File: src/rtl/counter_arbiter.sv
// Two-requester round-robin arbiter that hands a shared up-counter to one requester at a time.
// Optional macro COUNTER_ARB_ABORT_EN lets the owner abandon its run by dropping req during RUN.
module counter_arbiter #(
   parameter int unsigned NREQ = 2,
   parameter int unsigned CW   = 4
) (
   input  logic            clk,
   input  logic            rst,
   input  logic [NREQ-1:0] req,
   input  logic [CW-1:0]   len0,
   input  logic [CW-1:0]   len1,
   output logic [NREQ-1:0] gnt,
   output logic            busy,
   output logic [CW-1:0]   count,
   output logic [NREQ-1:0] done
);

   typedef enum logic [1:0] {
      IDLE = 2'd0,
      RUN  = 2'd1,
      DONE = 2'd2
   } state_t;

   state_t          state;
   state_t          state_nxt;

   logic            owner;
   logic            owner_nxt;
   logic            ptr;
   logic            ptr_nxt;
   logic [CW-1:0]   limit;
   logic [CW-1:0]   limit_nxt;
   logic [CW-1:0]   count_nxt;
   logic [NREQ-1:0] gnt_nxt;
   logic [NREQ-1:0] done_nxt;

   logic            win;
   logic            abort;
   logic            at_limit;

   function automatic logic [NREQ-1:0] onehot(input logic idx);
      onehot = NREQ'(1) << idx;
   endfunction

   // Round-robin pick: ptr breaks ties, a lone requester always wins.
   always_comb begin
      win = 1'b0;
      if (req[0] && req[1]) begin
         win = ptr;
      end else if (req[1]) begin
         win = 1'b1;
      end
   end

`ifdef COUNTER_ARB_ABORT_EN
   assign abort = ~req[owner];
`else
   assign abort = 1'b0;
`endif

   assign at_limit = (count == limit);
   assign busy     = (state == RUN) || (state == DONE);

   // State register.
   always_ff @(posedge clk or negedge rst) begin
      if (!rst) begin
         state <= IDLE;
      end else begin
         state <= state_nxt;
      end
   end

   // Next-state logic; abort outranks reaching the limit.
   always_comb begin
      state_nxt = state;
      case (state)
         IDLE: begin
            if (|req) begin
               state_nxt = RUN;
            end
         end
         RUN: begin
            if (abort) begin
               state_nxt = IDLE;
            end else if (at_limit) begin
               state_nxt = DONE;
            end
         end
         DONE:    state_nxt = IDLE;
         default: state_nxt = IDLE;
      endcase
   end

   // Next values for every registered output and datapath register.
   always_comb begin
      gnt_nxt   = gnt;
      done_nxt  = '0;
      count_nxt = count;
      limit_nxt = limit;
      ptr_nxt   = ptr;
      owner_nxt = owner;
      case (state)
         IDLE: begin
            if (|req) begin
               owner_nxt = win;
               limit_nxt = win ? len1 : len0;
               count_nxt = '0;
               gnt_nxt   = onehot(win);
            end
         end
         RUN: begin
            if (abort) begin
               gnt_nxt   = '0;
               count_nxt = '0;
               ptr_nxt   = ~owner;
            end else if (at_limit) begin
               done_nxt  = onehot(owner);
            end else begin
               count_nxt = count + CW'(1);
            end
         end
         DONE: begin
            gnt_nxt = '0;
            ptr_nxt = ~owner;
         end
         default: begin
            gnt_nxt   = '0;
            count_nxt = '0;
         end
      endcase
   end

   // Output and datapath registers.
   always_ff @(posedge clk or negedge rst) begin
      if (!rst) begin
         gnt   <= '0;
         done  <= '0;
         count <= '0;
         limit <= '0;
         ptr   <= 1'b0;
         owner <= 1'b0;
      end else begin
         gnt   <= gnt_nxt;
         done  <= done_nxt;
         count <= count_nxt;
         limit <= limit_nxt;
         ptr   <= ptr_nxt;
         owner <= owner_nxt;
      end
   end

endmodule

File: config.mk
export PLATFORM = ihp-sg13g2
export DESIGN_NAME = counter_arbiter
export DESIGN_NICKNAME = d
export VERILOG_FILES = /design/src/rtl/counter_arbiter.sv
export SDC_FILE = /design/constraint.sdc
export NUM_CORES = 1
export LEC_CHECK = 0
export BUFFER_PORTS_ARGS = -buffer_cell sg13g2_buf_2
export CORE_AREA = 20 20 83 86
export CTS_CLUSTER_SIZE = 5
export DETAILED_ROUTE_END_ITERATION = 12
export DIE_AREA = 0 0 103 106
export GPL_ROUTABILITY_DRIVEN = 0
export PLACE_DENSITY_LB_ADDON = 0.15
export SYNTH_ARGS = -nofsm -noshare
export SYNTH_HDL_FRONTEND = slang
export SYNTH_SLANG_ARGS = --single-unit
File: constraint.sdc
create_clock -name clk -period 1.34 [get_ports clk]
set_clock_uncertainty 0.1 [all_clocks]
set_input_delay 0.134 -clock clk [delete_from_list [all_inputs] [get_ports clk]]
set_output_delay 0.134 -clock clk [all_outputs]
set_load 0.01 [all_outputs]
==> flow_summary.yaml, run 1 <==
final_layout:
  fin_util_pct: 45.8
  final_nets: 129
  drive_above_1_share_pct: 24.3
  antennaDiodeCount: 0
  layout-area-overhead-vs-synth_pct: 16.8
  fin_area_um2: 1730
route:
  vias: 685
  drc: 0
  wl_metal2_um: 1610
  routed_wl_um: 2920
  routed-wl-metal3_um: 1270
  wl_per_cell_um: 25.4
  drt-vias-per-instance: 5.96
  drt_iter0_drc: 21
  final_antenna_net_count: 0
  wl_metal4_um: 44
  dr.pass1.iters: 4
synthesis:
  ys.flop_type: "dfrbpq_1"
  yosys_warnings: 1
  yosysMostFrequentCell: "nand2_1"
  netlist.area_leader.share_pct: 53.0
  synth_commonest_cells: "17 x nand2_1, 16 x dfrbpq_1, 6 x a22oi_1, 5 x inv_1"
  yosys.area.top_type: "dfrbpq_1"
  synthCells: 87
  syn_area_um2: 1480
  synth_cell_type_count: 23
  synth_fp_nets: 99
  synth_area_leaders: "dfrbpq_1 53%, nand2_1 8.3%, a22oi_1 4.4%"
  seq_area_frac_synth_pct: 53.0
  synth-seq-cells: 16
  syn-mean-instance-area_um2: 17.0
floorplanning:
  die_h_um: 106
  die_x_um: 103
  tapcell.inserted: 0
  io_pins: 21
  start_util_pct: 39.2
  die_area_um2: 10900
  coreArea_um2: 3770
  rows: 16
critical_path:
  crit_type: "flip-flop to flip-flop"
  r2r_end: "count[2]"
  rrSetupSlack_ns: 0.25
  critical_path.max_fanout: 6
  crit_path_start: "count[0]"
  r2r_cells: 4
  required_ns: 1.30
  start_kind: "flip-flop"
  cp-end-kind: "flip-flop"
  cp_data_arrival_time_ns: 1.05
  r2r_start: "count[0]"
timing:
  hold_viol: 0
  rsz0062_at_grt: "false"
  fin_ws_ns: 0.250
  fanout_violations: 0
  fmax_ghz: 0.917
  final-max-slew-violation-count: 0
  setup_tns_ns: 0
  worst_slew_pin_slew_ns: 0.246
  fin_crit_ns: 1.09
  slew_headroom_pct: 90.2
  min_period_over_period_pct: 81.4
  whs_ns: 0.0475
  setup_viol: 0
global_route:
  first_global_vias: 716
  antenna_found_initial: 0
  globalRouteOverflowTotal: 0
  grt_pass1_wl_um: 4590
  grt_max_degree: 8
  track_usage_pct: 4.11
clocking:
  postCtsResizedCells: 0
  cts_buffers: 5
  clk_latency_ns: 0.19
  cts_tree: "done"
  cts_hold_buffers: 0
  cts_max_path_buffers: 2
  cts_root_buf: "buf_2"
  cts.sinks: 16
  clkSlewWorstSetupHoldPaths_ns: 0.05
  h-tree-depth: 2
  cts_setup_buffers: 0
pwr:
  cellPowerDensity_nw_per_um2: 1060
  vdd_drop_max_v: 0.00558
  leakage_uw: 0.133
worst_hold_path:
  whs_endpoint: "limit[2]"
  min_path_type: "primary input to flip-flop"
  hold_depth: 3
  hp-start: "len0[2]"
run:
  cap_violations: 0
placed_design:
  place_ws_ns: 0.259
  io_buffer_count: 20
  dpl_cell_area_um2: 1680
  dp_hpwl_um: 2310
outcome:
  status: "completed"
[worst max-delay path, stage by stage (launching register included)]
cell      delay (ns)
dfrbpq_1        0.24
xor2_1          0.14
nor4_2          0.25
or4_1           0.16
nand3_1         0.08
[cell families after synthesis]
family,Yosys count,synth area share [%]
and+or+nand+nor,45,28.5
DFF,16,53.0
AOI/OAI and AO/OA,14,9.56
buffers and inverters,6,2.58
xor gates and xnor gates,4,3.93
muxes,2,2.45
[state kept, by name, summed over array words and instances (netlist names)]
| name | count |
|---|---|
| done | 2 |
| owner | 1 |
| count | 4 |
| state | 2 |
| gnt | 2 |
| limit | 4 |
| ptr | 1 |
[per-layer routing]
| layer | up-vias | GRT usage, % | part of all wire, % |
|---|---|---|---|
| Metal1 | 371 | - | - |
| Metal2 | 301 | 10.5 | 55 |
| Metal3 | 13 | 6.55 | 43 |
| Metal4 | 0 | 0 | 1.5 |
| Metal5 | - | 0 | 0 |
[layout by cell type (no fill, tap or decap), types with 4 or more instances in the layout]
master	n
a22oi_1	6
buf_2	25
dfrbpq_1	16
inv_1	5
nand2_1	17
nand2b_1	4
o21ai_1	4
xor2_1	4
[per-stage QoR]
step	instances	power, uW
detailed placement	110	1670
global route	115	1950
global placement	110	1670
floorplan	87	1450
CTS	115	1850
finish	115	1830
[where the power goes]
group	internal (uW)	switching (uW)
clock network	73.7	104
registers	933	120
logic	283	322
total	1290	545
[final cells by class]
type / instances / area (um2)
Timing Repair Buffer: 23 / 203
Clock buffer: 5 / 45.4
Sequential cell: 16 / 784
Inverter: 6 / 38.1
Multi-Input combinational cell: 65 / 657
Fill cell: 239 / 2050
[worst max-delay path by stage]
stage	end	cells past startpoint
final	count[2]	4
after floorplan	done[1]	5
after detailed placement	done[1]	5
after global routing	count[2]	4
after CTS	done[1]	5
after global placement	done[1]	5
(Power assumes the default switching activity.)
==> inputs of run 2 (changes only) <==
Clock period 1.34 ns to 1 ns, I/O delays scaled along.
==> run 2 against run 1 <==
Effect of this change: the run now ends with setup timing unresolved; sequential power is 34% higher; clock power grew 57%; fmax increased by 5.3%; critical path depth unchanged; via count grew 7.3%; global-route usage fell by 0.067 points; die area stayed put; sequential share of layout area decreased by 4.4 points; register-to-register slack worse by 0.28 ns; critical path type unchanged; largest cell class unchanged; largest power group unchanged; highest routed layer unchanged.
==> flow_summary.yaml, run 2 (synthesis gave the netlist of run 1 again) <==
timing:
  fanout_violations: 0
  worst_slew_pin_slew_ns: 0.219
  fin_ws_ns: -0.0351
  setup_viol: 5
  fmax_ghz: 0.966
  final-max-slew-violation-count: 0
  rsz0062_at_grt: "true"
  slew_headroom_pct: 91.3
  fin_crit_ns: 1.04
  hold_viol: 0
  min_period_over_period_pct: 104
  setup_tns_ns: -0.0854
placed_design:
  placed_cells: 120
  place_ws_ns: -0.0294
  dp_hpwl_um: 2240
  io_buffer_count: 20
run:
  cap_violations: 0
clocking:
  clkSlewWorstSetupHoldPaths_ns: 0.05
  h-tree-depth: 2
  clk_latency_ns: 0.19
  cts_root_buf: "buf_2"
  cts.sinks: 16
  cts_buffers: 5
  cts_max_path_buffers: 2
  cts_tree: "done"
route:
  wl_metal2_um: 1440
  drc: 0
  final_antenna_net_count: 0
  wl_per_cell_um: 21.8
  routed-wl-metal3_um: 1380
  vias: 735
  drt_iter0_drc: 69
  drt-vias-per-instance: 5.49
  dr.pass1.iters: 4
  routed_wl_um: 2920
  wl_metal4_um: 95
floorplanning:
  die_x_um: 103
  io_pins: 21
  start_util_pct: 39.2
  tapcell.inserted: 0
  die_area_um2: 10900
  rows: 16
  die_h_um: 106
  coreArea_um2: 3770
global_route:
  first_global_vias: 790
  grt_max_degree: 9
  track_usage_pct: 4.05
  grt_pass1_wl_um: 4520
  globalRouteOverflowTotal: 0
  antenna_found_initial: 0
final_layout:
  reg.largest.list: "count (4), limit (4)"
  final_cell_mix: "28 x buf_2, 16 x nand2_1, 15 x buf_1"
  layout-area-overhead-vs-synth_pct: 31.9
  fin_util_pct: 51.7
  final_common_cell: "buf_2"
  final_nets: 145
  fill_cells: 224
  fin_cells: 134
  antennaDiodeCount: 0
  drive_above_1_share_pct: 34.3
pwr:
  vdd_drop_max_v: 0.0119
  cellPowerDensity_nw_per_um2: 1390
  leakage_uw: 0.124
  power.total_uw: 2720
critical_path:
  start_kind: "flip-flop"
  cp_data_arrival_time_ns: 0.99
  critical_path.max_fanout: 3
  crit_type: "flip-flop to flip-flop"
  r2r_cells: 4
  cp-end-kind: "flip-flop"
  required_ns: 0.96
worst_hold_path:
  min_path_type: "primary input to asynchronous set/reset pin"
outcome:
  violations: "setup timing"
  status: "finished with violations"
## run 2: cell types whose count changed in the layout (fill, tap and decap cells not counted), sizes merged
cell         delta
buf            +17
dlygate4sd3     +2
## run 2: layout make-up
cell class | count | area (um2) | area share, %
timing repair buffer | 39 | 367 | 18.8
multi-input combinational | 65 | 680 | 34.9
inverter | 6 | 38.1 | 1.95
sequential | 16 | 798 | 40.9
clock buffer | 8 | 67.1 | 3.44
## run 2: what timing repair did
action / 4_1_cts / 5_1_grt
gates resized for setup: 3 / 9
hold endpoints to repair: 1 / 1
pin swaps: 8 / 5
hold buffers: 1 / 1
setup buffers: 3 / 2
setup endpoints to repair: 5 / 11
## run 2: per-layer routing
metal	share of wire, %	track usage, %
Metal5	0	0
Metal4	3.3	0
Metal3	47	6.95
Metal2	49	9.61
## run 2: path summary, 6_finish.rpt
path                            startpoint        to  slack [ns]
worst max-delay path              limit[3]  count[0]       -0.04
max in group asynchronous              rst   done[1]        0.58
min in group clk                   len0[0]  limit[0]        0.02
worst min-delay path                   rst  count[3]        0.02
worst min register to register    limit[0]  limit[0]        0.20
worst max register to register    limit[3]  count[0]       -0.04
## run 2: critical path, stage by stage, from the launching register on
cell,delay (ns)
dfrbpq_2,0.19
xor2_1,0.13
or4_1,0.23
or2_2,0.17
a22oi_1,0.10
## run 2: per-stage QoR
stage	hold WS (ns)	instance area (um2)
6_report	0.0174	1950
5_1_grt	0.00389	1950
4_1_cts	0.00238	1890
3_5_place_dp	0.188	1770
3_3_place_gp	0.186	1770
2_1_floorplan	0.0970	1490
## run 2: power by group
part           internal (uW)  switching, uW
Sequential              1270            135
Clock                    132            146
Combinational            519            508
==> inputs of run 3 (changes only) <==
Settings changed: PLACE_DENSITY_LB_ADDON 0.15 to unset.
Clock period 1 ns to 1.3 ns, I/O delays scaled along.
==> run 3 against run 2 <==
Effect of this change: cell area decreased by 11%; the flow now finishes without violations; sequential power shrank 23%; first-iteration DRC count shrank 75%; non-clock buffer count shrank 16; largest cell class unchanged; critical path type unchanged; worst hold slack better by 0.020 ns; worst setup slack improved by 0.23 ns; via count down 4.8%; clock power down 35%; largest power group unchanged.
==> flow_summary.yaml, run 3 (synthesis gave the netlist of run 1 again) <==
outcome:
  status: "completed"
timing:
  fmax_ghz: 0.908
  min_period_over_period_pct: 84.7
  worst_slew_pin_slew_ns: 0.227
  fin_crit_ns: 1.10
  rsz0062_at_grt: "false"
  final-max-slew-violation-count: 0
  slew_headroom_pct: 90.9
  hold_viol: 0
  setup_viol: 0
  setup_tns_ns: 0
  fanout_violations: 0
route:
  routed-wl-metal3_um: 1370
  drt_iter0_drc: 17
  drt-vias-per-instance: 6.09
  wl_metal4_um: 11
  final_antenna_net_count: 0
  dr.pass1.iters: 4
  wl_per_cell_um: 24.0
  drc: 0
  routed_wl_um: 2760
  vias: 700
  wl_metal2_um: 1370
final_layout:
  fill_cells: 236
  final_nets: 129
  seq_area_um2: 784
  drive_above_1_share_pct: 24.3
  multi_input_area_um2: 657
  fin_util_pct: 45.8
  final_cell_mix: "25 x buf_2, 17 x nand2_1, 16 x dfrbpq_1"
  layout-area-overhead-vs-synth_pct: 16.8
  reg.largest.list: "count (4), limit (4)"
  final_common_cell: "buf_2"
  antennaDiodeCount: 0
pwr:
  p_int_uw: 1330
  power_frac_clock_pct: 9.5
  vdd_drop_max_v: 0.00486
  leakage_uw: 0.133
  cellPowerDensity_nw_per_um2: 1090
  switching_power_uw: 562
  pwr-share-seq_pct: 57.5
  power.total_uw: 1890
  p_sw_share_pct: 29.7
  p_comb_share_pct: 32.9
floorplanning:
  io_pins: 21
  tapcell.inserted: 0
  rows: 16
  die_x_um: 103
  coreArea_um2: 3770
  die_h_um: 106
  die_area_um2: 10900
  start_util_pct: 39.2
placed_design:
  io_buffer_count: 20
  dp_hpwl_um: 2170
global_route:
  globalRouteOverflowTotal: 0
  antenna_found_initial: 0
  first_global_vias: 764
  track_usage_pct: 3.84
  grt_pass1_wl_um: 4490
  grt_max_degree: 9
critical_path:
  crit_type: "flip-flop to flip-flop"
  critical_path.max_fanout: 6
  start_kind: "flip-flop"
  required_ns: 1.27
  cp_data_arrival_time_ns: 1.07
  cp-end-kind: "flip-flop"
clocking:
  cts.sinks: 16
  cts_tree: "done"
  cts_root_buf: "buf_2"
  clk_latency_ns: 0.18
  postCtsResizedCells: 0
  cts_setup_buffers: 0
  clkSlewWorstSetupHoldPaths_ns: 0.05
  cts_max_path_buffers: 2
  cts_hold_buffers: 0
  cts_buffers: 5
  h-tree-depth: 2
worst_hold_path:
  min_path_type: "primary input to asynchronous set/reset pin"
run:
  cap_violations: 0
## run 3: metrics by stage
stage                     area [um2]  hold WS, ns  cells  worst slack (ns)
after floorplan                 1480        0.127     87             0.274
after global placement          1680        0.190    110             0.269
after detailed placement        1680        0.186    110             0.224
after CTS                       1730       0.0301    115             0.204
after global routing            1730       0.0169    115             0.155
final                           1730       0.0376    115             0.198
## run 3: area by class of cell
cell class / count / area share, %
Clock buffer: 5 / 2.63
Inverter: 6 / 2.21
Multi-Input combinational cell: 65 / 38.0
Sequential cell: 16 / 45.4
Timing Repair Buffer: 23 / 11.8
## run 3: layer usage
metal	GRT usage (%)	share of wire (%)
Metal5	0	0
Metal4	0	0.40
Metal3	6.55	50
Metal2	9.20	50
## run 3: final timing paths
kind | slack [ns] | startpoint | end | cells after the start
worst max-delay path | 0.20 | count[0] | done[1] | 5
worst min-delay path | 0.04 | rst | limit[1] | 1
worst max register to register | 0.20 | count[0] | done[1] | 5
worst min register to register | 0.19 | limit[0] | limit[0] | 2
max in group asynchronous | 0.77 | rst | count[1] | 2
min in group clk | 0.05 | len0[1] | limit[1] | 3
## run 3: worst max-delay path: stages, from the launching register on
cell and delay [ns]:
dfrbpq_1 0.25, xor2_1 0.15, or4_1 0.22, or2_2 0.16, inv_4 0.03, and2_1 0.08
## run 3: power groups by stage
stage	combinational (uW)	clock, uW	sequential (uW)
finish	623	180	1090
global route	705	209	1110
CTS	627	188	1090
detailed placement	622	0	1100
global placement	620	0	1090
floorplan	406	0	1090
